### src/rtl/des_sched_pkg.sv
// rtl/des_sched_pkg.sv - shared types and constants for the DES core scheduler
package des_sched_pkg;

    localparam int DES_W = 64;

    typedef enum logic [1:0] {
        ST_IDLE,
        ST_LOAD,
        ST_RUN,
        ST_RESP
    } state_t;

    typedef logic req_id_t;

endpackage

### src/rtl/rr_arb2.sv
// rtl/rr_arb2.sv - two-way round-robin grant, pointer held by the caller
module rr_arb2
    import des_sched_pkg::*;
(
    input  logic [1:0] valid,
    input  req_id_t    pointer,
    output logic [1:0] grant,
    output req_id_t    grant_id
);

    always_comb begin
        grant    = '0;
        grant_id = pointer;
        if (valid[pointer]) begin
            grant[pointer] = 1'b1;
        end else if (valid[~pointer]) begin
            grant_id        = ~pointer;
            grant[~pointer] = 1'b1;
        end
    end

endmodule

### src/rtl/des_core_sched.sv
// rtl/des_core_sched.sv - shares one iterative DES core between two requesters
module des_core_sched
    import des_sched_pkg::*;
#(
    parameter int DES_W       = 64,
    parameter int TIMEOUT_CYC = 64,
    parameter int CNT_W       = 16
) (
    input  logic                 clk,
    input  logic                 rst,
    input  logic [1:0]           req_valid,
    output logic [1:0]           req_ready,
    input  logic [2*DES_W-1:0]   req_plain,
    input  logic [2*DES_W-1:0]   req_key,
    output logic [1:0]           rsp_valid,
    input  logic [1:0]           rsp_ready,
    output logic [DES_W-1:0]     rsp_data,
    output logic                 rsp_err,
    output logic                 core_rst_n,
    output logic [DES_W-1:0]     core_plain,
    output logic [DES_W-1:0]     core_key,
    input  logic [DES_W-1:0]     core_encrypted,
    input  logic                 core_completed,
    output logic                 busy,
    output logic [CNT_W-1:0]     jobs_done
);

    localparam int TMO_W = $clog2(TIMEOUT_CYC);

    state_t           state, state_next;
    req_id_t          ptr, gnt_id, arb_id;
    logic [1:0]       arb_grant;
    logic [TMO_W-1:0] tmo_cnt;
    logic             accept, rsp_fire, timed_out;

    rr_arb2 u_arb (
        .valid    (req_valid),
        .pointer  (ptr),
        .grant    (arb_grant),
        .grant_id (arb_id)
    );

    assign timed_out = (tmo_cnt == TMO_W'(TIMEOUT_CYC - 1));
    assign busy      = (state != ST_IDLE);

    // req_ready is combinational, so it is also gated by rst to stay 0 during reset
    always_comb begin
        state_next = state;
        req_ready  = '0;
        rsp_valid  = '0;
        accept     = 1'b0;
        rsp_fire   = 1'b0;
        case (state)
            ST_IDLE: begin
                if (!rst && (|req_valid)) begin
                    req_ready  = arb_grant;
                    accept     = 1'b1;
                    state_next = ST_LOAD;
                end
            end
            ST_LOAD: state_next = ST_RUN;
            ST_RUN: begin
                if (core_completed || timed_out)
                    state_next = ST_RESP;
            end
            ST_RESP: begin
                rsp_valid[gnt_id] = 1'b1;
                if (rsp_ready[gnt_id]) begin
                    rsp_fire   = 1'b1;
                    state_next = ST_IDLE;
                end
            end
            default: state_next = ST_IDLE;
        endcase
    end

    always_ff @(posedge clk or posedge rst) begin
        if (rst)
            state <= ST_IDLE;
        else
            state <= state_next;
    end

    // core_rst_n is registered from the next state so the core sees exactly the LOAD cycle low
    always_ff @(posedge clk or posedge rst) begin
        if (rst) begin
            core_rst_n <= 1'b0;
            ptr        <= 1'b0;
            gnt_id     <= 1'b0;
            core_plain <= '0;
            core_key   <= '0;
            rsp_data   <= '0;
            rsp_err    <= 1'b0;
            jobs_done  <= '0;
            tmo_cnt    <= '0;
        end else begin
            core_rst_n <= (state_next != ST_LOAD);
            if (accept) begin
                gnt_id     <= arb_id;
                core_plain <= arb_id ? req_plain[2*DES_W-1:DES_W] : req_plain[DES_W-1:0];
                core_key   <= arb_id ? req_key[2*DES_W-1:DES_W]   : req_key[DES_W-1:0];
            end
            if (state == ST_LOAD)
                tmo_cnt <= '0;
            if (state == ST_RUN) begin
                if (core_completed) begin
                    rsp_data  <= core_encrypted;
                    rsp_err   <= 1'b0;
                    jobs_done <= jobs_done + CNT_W'(1);
                end else if (timed_out) begin
                    rsp_data <= '0;
                    rsp_err  <= 1'b1;
                end else begin
                    tmo_cnt <= tmo_cnt + TMO_W'(1);
                end
            end
            if (rsp_fire)
                ptr <= ~gnt_id;
        end
    end

endmodule
### config.mk
export PLATFORM = asap7
export DESIGN_NAME = des_core_sched
export DESIGN_NICKNAME = d
export VERILOG_FILES = /design/src/rtl/des_sched_pkg.sv /design/src/rtl/rr_arb2.sv /design/src/rtl/des_core_sched.sv
export SDC_FILE = /design/constraint.sdc
export NUM_CORES = 1
export LEC_CHECK = 0
export BUFFER_PORTS_ARGS = -buffer_cell BUFx2_ASAP7_75t_R
export CAP_MARGIN = 20
export CORE_MARGIN = 0.5
export CORE_UTILIZATION = 54
export CORNER = BC
export DETAILED_ROUTE_END_ITERATION = 8
export PLACE_DENSITY = 0.95
export SYNTH_ARGS = -nofsm -noshare
export SYNTH_HDL_FRONTEND = slang
export SYNTH_SLANG_ARGS = --single-unit
### constraint.sdc
# times in ps, capacitances in fF
create_clock -name clk -period 1084 [get_ports clk]
set_input_delay 54.2 -clock clk [delete_from_list [all_inputs] [get_ports clk]]
set_output_delay 54.2 -clock clk [all_outputs]
set_load 10 [all_outputs]
==> reports/metrics.yaml, run 1 <==
detailroute.via_count: 16450
place.gp.congestion: 0.5932
grt_setup_unrepaired: "false"
p_sw_w: 0.001085
hold_violations: 0
rows: 63
worstPathCellList: "NAND2x2, OR3x4, BUFx6f, AOI21x1, AOI22x1, BUFx2"
combPwrFrac: 0.592
drv_slew: 125
synth_largest_area_cell: "DFFASRHQNx1"
gr-usage-all-layers: 0.1973
path_max_fanout: 97
hold_path.class: "input pin to async pin"
pwr-share-seq: 0.294
h-tree-depth: 1
buffers_added_on_ports: 541
drt.antenna.violating_nets: 0
layout-drive-gt1-share: 0.4500
post_cts.resized_instances: 0
skew_ps: 4.640
slew_headroom: -0.2984
timing.critical_path.arrival_ps: 571
clk_pin_slew_ps: 14
finalSetupViolCount: 0
dieWidth_um: 18.31
syn_area_um2: 161.9
first_global_vias: 15370
tightestPinTransition_ps: 415.5
p_clk_frac: 0.114
critical_path_startpoint_category: "flop"
critical_path_end_type: "flop"
clk_sinks: 220
n_antenna_cell: 0
fin_worst_hold_slack_ps: 5.514
timing.final.crit_share: 0.4656
cellPowerDensity_nw_per_um2: 9056
hpwlAfterDp_mm: 3.195
synthCells: 1061
period_minus_slack_ps: 504.7
route.detailed.drc: 0
dr_wl_cell_um: 2.515
total_iterations_of_the_first_detailed_routing_run: 5
timing.critical_path.buf_inv: 2
grt.overflow.total: 0
final.fill_count: 856
static-leakage-power_nw: 112.3
synthesis_warning_total: 1
post_route_setup_tns_ps: 0
violations_in_the_final_reports: "max-slew violations"
post-synth-top-area-fraction: 0.5152
vias_per_cell: 7.354
drt_wl_total_mm: 5.625
initial_core_util: 0.5525
critical-path-slowest-cell: "OR3x4"
post_synth_main_area_contributors: "DFFASRHQNx1 52%, AOI22x1 12%, AOI21x1 9.3%"
cts_tree: "built"
design.portCount: 542
area_growth_pct: 47.40
drt_first_iter_violations: 564
placeableCoreArea_um2: 293.0
irDropWorstVdd_mv: 4.856
clkLatencyLatePin_ps: 72
max_buffers_root_to_sink: 3
synth_sequential_area_ratio: 0.5152
chipHeight_um: 18.31
drv.max_cap_violation_count: 0
timing.fmax_mhz: 1981
synthesis.area_per_instance_um2: 0.1526
netSwitchingFraction: 0.5021
layout_commonest_cell: "BUFx2"
cpLargestDelayFamily: "simple AND/OR/NAND/NOR gates"
critical_path_required_ps: 1151
finalNetCount: 2423
netlist-cell-type-count: 29
critical_path_class: "flop to flop"
wl_m3_mm: 2.854
layout.cells.most_common_list: "872 x BUFx2, 222 x INVx1, 220 x DFFASRHQNx1, 220 x TIEHIx1, 133 x NAND2x1"
largest_net_degree_at_the_start_of_global_routing: 131
worst_path_max_stage_delay_ps: 87
floorplan.die_area_um2: 335.4
m4_wirelength_um: 982
power.internal_w: 0.001076
run_status: "finished with violations"
cts_buffers: 25
detail_route.wirelength.m2_mm: 1.343
grt_first_pass_wirelength_mm: 8.404
cts.root.buffer_cell: "BUFx4"
ys_ff_latch: 220
==> worst register-to-register path, stage delays in order, from the launching register on <==
cell	delay, ps
DFFASRHQNx1	72
NAND2x2	14
OR3x4	87
BUFx6f	106
AOI21x1	177
AOI22x1	17
BUFx2	25
==> state kept, by name (all words and copies together), names as in the netlist <==
register	flops
rsp_data	64
core_rst_n	1
gnt_id	1
ptr	1
rsp_err	1
core_key	64
jobs_done	16
core_plain	64
state	2
tmo_cnt	6
==> final timing paths <==
path                                          startpoint                         end  slack, ps  depth (start not counted)
max in group asynchronous                            rst  core_plain[19]$_DFFE_PP0P_        943                          4
worst min register to register  rsp_data[47]$_DFFE_PP0P_    rsp_data[47]$_DFFE_PP0P_         46                          2
worst max register to register        state[1]$_DFF_PP0_    core_key[37]$_DFFE_PP0P_        579                          6
worst max-delay path                  state[1]$_DFF_PP0_    core_key[37]$_DFFE_PP0P_        579                          6
min in group clk                            rsp_ready[0]             ptr$_DFFE_PP0P_          7                          3
worst min-delay path                                 rst     core_key[6]$_DFFE_PP0P_          6                          3
==> metal layers <==
| layer | global-route usage | share of wire | up-vias |
|---|---|---|---|
| M1 | - | - | 5392 |
| M2 | 0.3838 | 0.24 | 8261 |
| M3 | 0.4234 | 0.51 | 2278 |
| M4 | 0.07756 | 0.17 | 514 |
| M5 | 0.08535 | 0.078 | 6 |
| M6 | 0 | 0.00071 | 0 |
| M7 | 0 | 0 | - |
==> cells in the mapped netlist <==
cell and instances:
INVx1 223, AND3x1 1, NOR2x1 6, OR5x1 2, AOI22x1 128, BUFx6f 8
OAI21x1 4, OA21x2 6, AND4x1 1, AND2x2 5, BUFx3 17, XOR2x2 1
NAND2x1 133, OA211x2 2, AO32x1 68, MAJx2 2, TIEHIx1 1, XNOR2x2 14
OR4x1 11, NAND2x2 1, AO21x1 5, BUFx2 55, BUFx4f 2, NAND3x1 1
OR2x2 3, AOI21x1 129, DFFASRHQNx1 220, INVx2 1, OR3x1 11
==> what timing repair did <==
action / 4_1_cts / 5_1_grt
setup buffers: 0 / 0
endpoints found under the setup margin: 0 / 0
hold buffers: 321 / 0
endpoints found under the hold margin: 220 / 0
==> final cells by class <==
cell class / count / area, um2 / area share
sequential: 220 / 83.40 / 0.3495
tap: 126 / 3.674 / 0.01540
inverter: 224 / 9.842 / 0.04124
multi-input combinational: 534 / 61.80 / 0.2590
timing repair buffer: 871 / 64.27 / 0.2693
clock buffer: 41 / 5.934 / 0.02487
tie: 220 / 9.623 / 0.04033
clock inverter: 1 / 0.07290 / 0.0003055
==> cell families (layout without fill, tap and decap cells) <==
group | Yosys count | count (layout) | share of synthesized area
buffers and inverters | 306 | 1137 | 0.1032
adder cells (fa/ha/maj) | 2 | 2 | 0.001621
AO/OA/AOI/OAI | 342 | 342 | 0.2680
XOR/XNOR | 15 | 15 | 0.01486
other | 1 | 220 | 0.0002702
AND/OR/NAND/NOR | 175 | 175 | 0.09682
flip-flops | 220 | 220 | 0.5152
==> through the flow <==
stage,std cells,area (um2),worst slack (ps),utilization,power [W]
after floorplan,1280,171.5,612.6,-,0.001505
after global placement,1872,208.6,731.7,0.7118,0.001723
after detailed placement,1874,209.2,721.9,0.7140,0.001740
after CTS,2237,238.6,697.6,0.8144,0.002095
after global routing,2237,238.6,647.7,0.8144,0.002186
final,2237,238.6,579.3,0.8144,0.002161
==> power by group through the flow <==
stage	combinational [W]	sequential [W]	clock [W]
floorplan	0.000886	0.000618	0
global placement	0.00110	0.000627	0
global route	0.00129	0.000639	0.000254
detailed placement	0.00111	0.000629	0
finish	0.00128	0.000635	0.000247
CTS	0.00123	0.000624	0.000242
(Power assumes the default switching activity.)
==> run 2: changes to the inputs <==
Settings changed: CORE_UTILIZATION 54 to 50, PLACE_DENSITY 0.95 to 0.9.
Clock period 1084 ps to 520 ps, I/O delays scaled along.
==> run 2 against run 1 <==
  * The flow finishes with violations (negative hold slack)
  * Hold slack got worse by 26 ps
  * Critical path type unchanged
  * Critical path depth increased by 1
  * Clock power grew 140%
  * Highest routed layer is now M7
  * Final cell count rose by 25%
  * Register-to-register slack worse by 430 ps
  * Utilization grew 6.3 points
==> reports/metrics.yaml, run 2 (same netlist as run 1, synthesis figures left out) <==
run_status: "finished with violations"
violations_in_the_final_reports: "negative hold slack"
irDropWorstVdd_mv: 5.036
dr_wl_cell_um: 2.810
first_global_vias: 15910
clkLatencyLatePin_ps: 75
drt_wl_total_mm: 7.842
dieWidth_um: 18.99
cts_buffers: 26
area_growth_pct: 73.17
layout_commonest_cell: "BUFx2"
drv_slew: 0
detailroute.via_count: 20630
grt_setup_unrepaired: "false"
grtUsagem4: 0.07382
route.detailed.drc: 0
worst_path_max_stage_delay_ps: 79
timing.critical_path.mode_cell: "BUFx2"
placeableCoreArea_um2: 319.5
initial_core_util: 0.5067
drv.max_cap_violation_count: 0
slew_headroom: 0.2684
critical_path_end_type: "flop"
post_route_setup_tns_ps: 0
cellPowerDensity_nw_per_um2: 17420
gr-usage-all-layers: 0.1847
rows: 66
place_inst: 1890
fin_worst_hold_slack_ps: -20.50
buffers_added_on_ports: 541
whs_endpoint: "core_plain[26]$_DFFE_PP0P_"
tightestPinTransition_ps: 234.1
layout-drive-gt1-share: 0.5634
final_cell_count_no_fill: 2791
largest_net_degree_at_the_start_of_global_routing: 76
h-tree-depth: 1
max_buffers_root_to_sink: 3
timing.final.crit_share: 0.7055
worstPathCellList: "NAND2x2, OR3x4, BUFx6f, AOI21x1, BUFx2, AOI22x1, BUFx2"
cts.root.buffer_cell: "BUFx4"
static-leakage-power_nw: 141.7
rr_worst_depth: 7
slack_of_the_worst_reg_to_reg_path_ps: 153
postLayoutCoreUtil: 0.8775
critical_path_required_ps: 589
hpwlAfterDp_mm: 3.217
clk_pin_slew_ps: 14
timing.rr.end: "core_key[55]$_DFFE_PP0P_"
grt_busiest_layer: "M3"
vias_per_cell: 7.392
use_m2: 0.3480
n_antenna_cell: 0
path_max_fanout: 62
design.portCount: 542
post_cts.resized_instances: 0
floorplan.die_area_um2: 360.7
finalPower_w: 0.004884
clk_sinks: 220
grt.overflow.total: 0
grt_util_m3: 0.3960
timing.critical_path.arrival_ps: 436
critical_path_startpoint_category: "flop"
chipHeight_um: 18.99
grt_first_pass_wirelength_mm: 8.467
total_iterations_of_the_first_detailed_routing_run: 4
critical-path-slowest-cell: "OR3x4"
hold_start: "req_plain[26]"
layout.cells.most_common_list: "1403 x BUFx2, 222 x INVx1, 220 x DFFASRHQNx1, 220 x TIEHIx1, 133 x NAND2x1"
drt_first_iter_violations: 567
registers_with_the_most_flip_flops: "core_key: 64 flops, core_plain: 64 flops, rsp_data: 64 flops"
hold-path-cell-count: 4
skew_ps: 5.085
place.gp.congestion: 0.6183
finalNetCount: 2969
finalSetupViolCount: 0
critical_path_class: "flop to flop"
drt.antenna.violating_nets: 0
hold_path.class: "input pin to flop"
r2r-start: "state[1]$_DFF_PP0_"
cts_tree: "built"
timing.fmax_mhz: 2726
hold_violations: 64
period_minus_slack_ps: 366.9
[run 2: cell count changes in the layout (fill, tap and decap cells not counted), sizes merged]
| cell | previous run | this run |
|---|---|---|
| BUF | 912 | 1460 |
[run 2: per-layer routing]
layer	part of all wire	wire [um]
M3	0.50	3916
M2	0.21	1632
M7	0.00064	5
M6	0.00038	3
M5	0.11	830
M4	0.19	1455
[run 2: power by group]
part	switching (W)	internal (W)	total [W]
Combinational	0.00194	0.00101	0.00296
Clock	0.000247	0.000335	0.000582
Sequential	0.000263	0.00108	0.00135
Total	0.00245	0.00243	0.00488
[run 2: how the worst max path moves through the flow]
stage                        from                        to  slack [ps]  cells after the start
2_1_floorplan                 rst   core_key[0]$_DFFE_PP0P_          77                      1
3_3_place_gp   state[1]$_DFF_PP0_  rsp_data[26]$_DFFE_PP0P_         205                      5
3_5_place_dp   state[1]$_DFF_PP0_  rsp_data[35]$_DFFE_PP0P_         200                      5
4_1_cts        state[1]$_DFF_PP0_              req_ready[0]         183                      4
5_1_grt        state[1]$_DFF_PP0_  core_key[42]$_DFFE_PP0P_         155                      7
6_report       state[1]$_DFF_PP0_  core_key[55]$_DFFE_PP0P_         153                      7
[run 2: through the flow]
stage,area (um2),hold slack [ps],setup WS [ps]
floorplan,171.5,30.85,76.80
global placement,209.8,38.13,205.0
detailed placement,210.7,38.33,200.1
CTS,246.0,-34.03,183.3
global route,280.3,-22.32,155.3
finish,280.3,-20.50,153.1
[run 2: repair_timing]
item / 4_1_cts / 5_1_grt
endpoints found under the hold margin: 267 / 182
hold buffers: 389 / 466
setup buffers: 0 / 0
[run 2: layout make-up]
cell class	instances	area (um2)
Clock buffer	44	6.882
Clock inverter	1	0.07290
Fill cell	789	39.15
Inverter	224	9.842
Multi-Input combinational cell	534	61.80
Sequential cell	220	83.40
Tap cell	132	3.849
Tie cell	220	9.623
Timing Repair Buffer	1416	104.9
[run 2: worst max-delay path: cells and delay by family (launching register included)]
kind / cells / cell delay (ps)
AND/OR/NAND/NOR: 2 / 91
AO/OA/AOI/OAI: 2 / 34
flip-flops: 1 / 71
buffers and inverters: 3 / 90
==> run 3: changes to the inputs <==
Settings changed: CORE_UTILIZATION 50 to 45, PLACE_DENSITY 0.9 to 0.86.
Clock period 520 ps to 315 ps, I/O delays scaled along.
==> run 3 against run 2 <==
  * The flow still finishes with violations (negative hold slack)
  * Sequential share of layout area shrank 0.15 points
  * Highest routed layer is now M6
  * Setup slack got worse by 120 ps
  * Maximum frequency grew 29%
  * Largest power group unchanged
  * Hold slack worse by 9.4 ps
  * Power grew 63%
  * Global-route usage fell by 3.1 points
  * Combinational power grew 63%
==> reports/metrics.yaml, run 3 (same netlist as run 1, synthesis figures left out) <==
irDropWorstVdd_mv: 8.512
drt_first_iter_violations: 505
n_antenna_cell: 0
hold_violations: 148
largest_net_degree_at_the_start_of_global_routing: 85
detail_route.wirelength.m2_mm: 1.678
drv.max_cap_violation_count: 0
postPlaceCellArea_um2: 211.8
buffers_added_on_ports: 541
registers_with_the_most_flip_flops: "core_key: 64 flops, core_plain: 64 flops, rsp_data: 64 flops"
cts_buffers: 26
cellPowerDensity_nw_per_um2: 28220
hold_start: "req_plain[38]"
first_global_vias: 15640
critical_path_class: "flop to flop"
period_minus_slack_ps: 284.1
clk_sinks: 220
initial_core_util: 0.4532
finalNetCount: 2994
cts_tree: "built"
chipHeight_um: 19.97
drv_slew: 0
run_status: "finished with violations"
tightestPinTransition_ps: 191.1
cts_post_setup_buffers_inserted: 0
total_iterations_of_the_first_detailed_routing_run: 6
grt_first_pass_wirelength_mm: 7.997
slew_headroom: 0.4028
drt_wl_total_mm: 7.052
violations_in_the_final_reports: "negative hold slack"
rows: 70
area_growth_pct: 74.07
final_area_um2: 281.8
place.gp.congestion: 0.5985
placeableCoreArea_um2: 357.2
timing.rr.end: "core_plain[24]$_DFFE_PP0P_"
pre_cts_ws_ps: 83.05
grt_setup_unrepaired: "false"
floorplan.die_area_um2: 398.6
dr_wl_cell_um: 2.497
slack_of_the_worst_reg_to_reg_path_ps: 31
clkLatencyLatePin_ps: 73
post_route_setup_tns_ps: 0
rr_worst_depth: 7
hold_path.class: "input pin to flop"
route.detailed.drc: 0
gr-usage-all-layers: 0.1541
h-tree-depth: 1
hpwlAfterDp_mm: 3.275
static-leakage-power_nw: 144.2
design.portCount: 542
timing.fmax_mhz: 3520
timing.final.crit_share: 0.9018
topmost_layer_with_routed_signal_wires: "M6"
critical_path_startpoint_category: "flop"
wl_m3_mm: 3.615
post-route-worst-setup-slack_ps: 30.93
drt.antenna.violating_nets: 0
max_buffers_root_to_sink: 3
layout.cells.most_common_list: "1414 x BUFx2, 222 x INVx1, 220 x DFFASRHQNx1, 220 x TIEHIx1, 133 x NAND2x1"
skew_ps: 3.964
dieWidth_um: 19.97
timing.critical_path.arrival_ps: 354
detailroute.via_count: 19700
hold-path-cell-count: 4
grt.overflow.total: 0
critical_path_required_ps: 385
r2r-start: "state[1]$_DFF_PP0_"
layout-drive-gt1-share: 0.5674
clk_pin_slew_ps: 14
vias_per_cell: 6.975
critical_path_end_type: "flop"
path_max_fanout: 42
layout_commonest_cell: "BUFx2"
finalSetupViolCount: 0
whs_endpoint: "core_plain[38]$_DFFE_PP0P_"
m4_wirelength_mm: 1.149
fin_worst_hold_slack_ps: -29.87
cts.root.buffer_cell: "BUFx4"
==> run 3: changes by cell type in the layout (fill, tap and decap cells not counted), sizes merged <==
| cell | previous run | this run |
|---|---|---|
| BUF | 1460 | 1485 |
==> run 3: through the flow <==
step | util | std cells | total power, W | hold slack, ps
5_1_grt | 0.7889 | 2824 | 0.008065 | -33.37
6_report | 0.7889 | 2824 | 0.007951 | -29.87
3_3_place_gp | 0.5931 | 1914 | 0.005939 | 32.74
2_1_floorplan | - | 1280 | 0.005164 | 20.60
4_1_cts | 0.6925 | 2352 | 0.007294 | -44.11
3_5_place_dp | 0.5931 | 1914 | 0.005979 | 32.89
==> run 3: worst max path at each step <==
stage                                  start                         end  slack [ps]
final                     state[1]$_DFF_PP0_  core_plain[24]$_DFFE_PP0P_          31
after floorplan                          rst     core_key[0]$_DFFE_PP0P_          95
after global routing      state[1]$_DFF_PP0_                req_ready[0]          24
after global placement    state[1]$_DFF_PP0_  core_plain[29]$_DFFE_PP0P_          88
after detailed placement  state[1]$_DFF_PP0_    core_key[27]$_DFFE_PP0P_          83
after CTS                 state[1]$_DFF_PP0_                req_ready[0]          32
==> run 3: layout make-up <==
cell class,count,area (um2)
Clock buffer,44,6.780
Clock inverter,1,0.1021
Fill cell,1050,75.42
Inverter,224,9.856
Multi-Input combinational cell,534,61.80
Sequential cell,220,83.40
Tap cell,140,4.082
Tie cell,220,9.623
Timing Repair Buffer,1441,106.1
==> run 3: report_power, final <==
part           total (W)  internal [W]  switching (W)  leakage [nW]
sequential       0.00219       0.00179       0.000406          26.3
combinational    0.00481       0.00168        0.00313           112
clock           0.000949      0.000543       0.000406          5.83
total            0.00795       0.00401        0.00394           144
==> run 3: layer usage <==
layer,track usage,vias to the layer above
M5,0.06901,4
M7,0,-
M2,0.3071,9793
M3,0.3269,2709
M1,-,6536
M4,0.05311,654
M6,0,0
==> run 3: timing repair <==
action / 4_1_cts / 5_1_grt
resized for setup: 0 / 0
hold buffers: 393 / 472
hold endpoints to repair: 280 / 257
==> run 3: worst max-delay path: stages, from the launching register on <==
cell and delay (ps):
DFFASRHQNx1 71, NAND2x2 11, OR3x4 55, BUFx6f 40, AOI21x1 21, BUFx2 19
AOI22x1 9, BUFx2 19
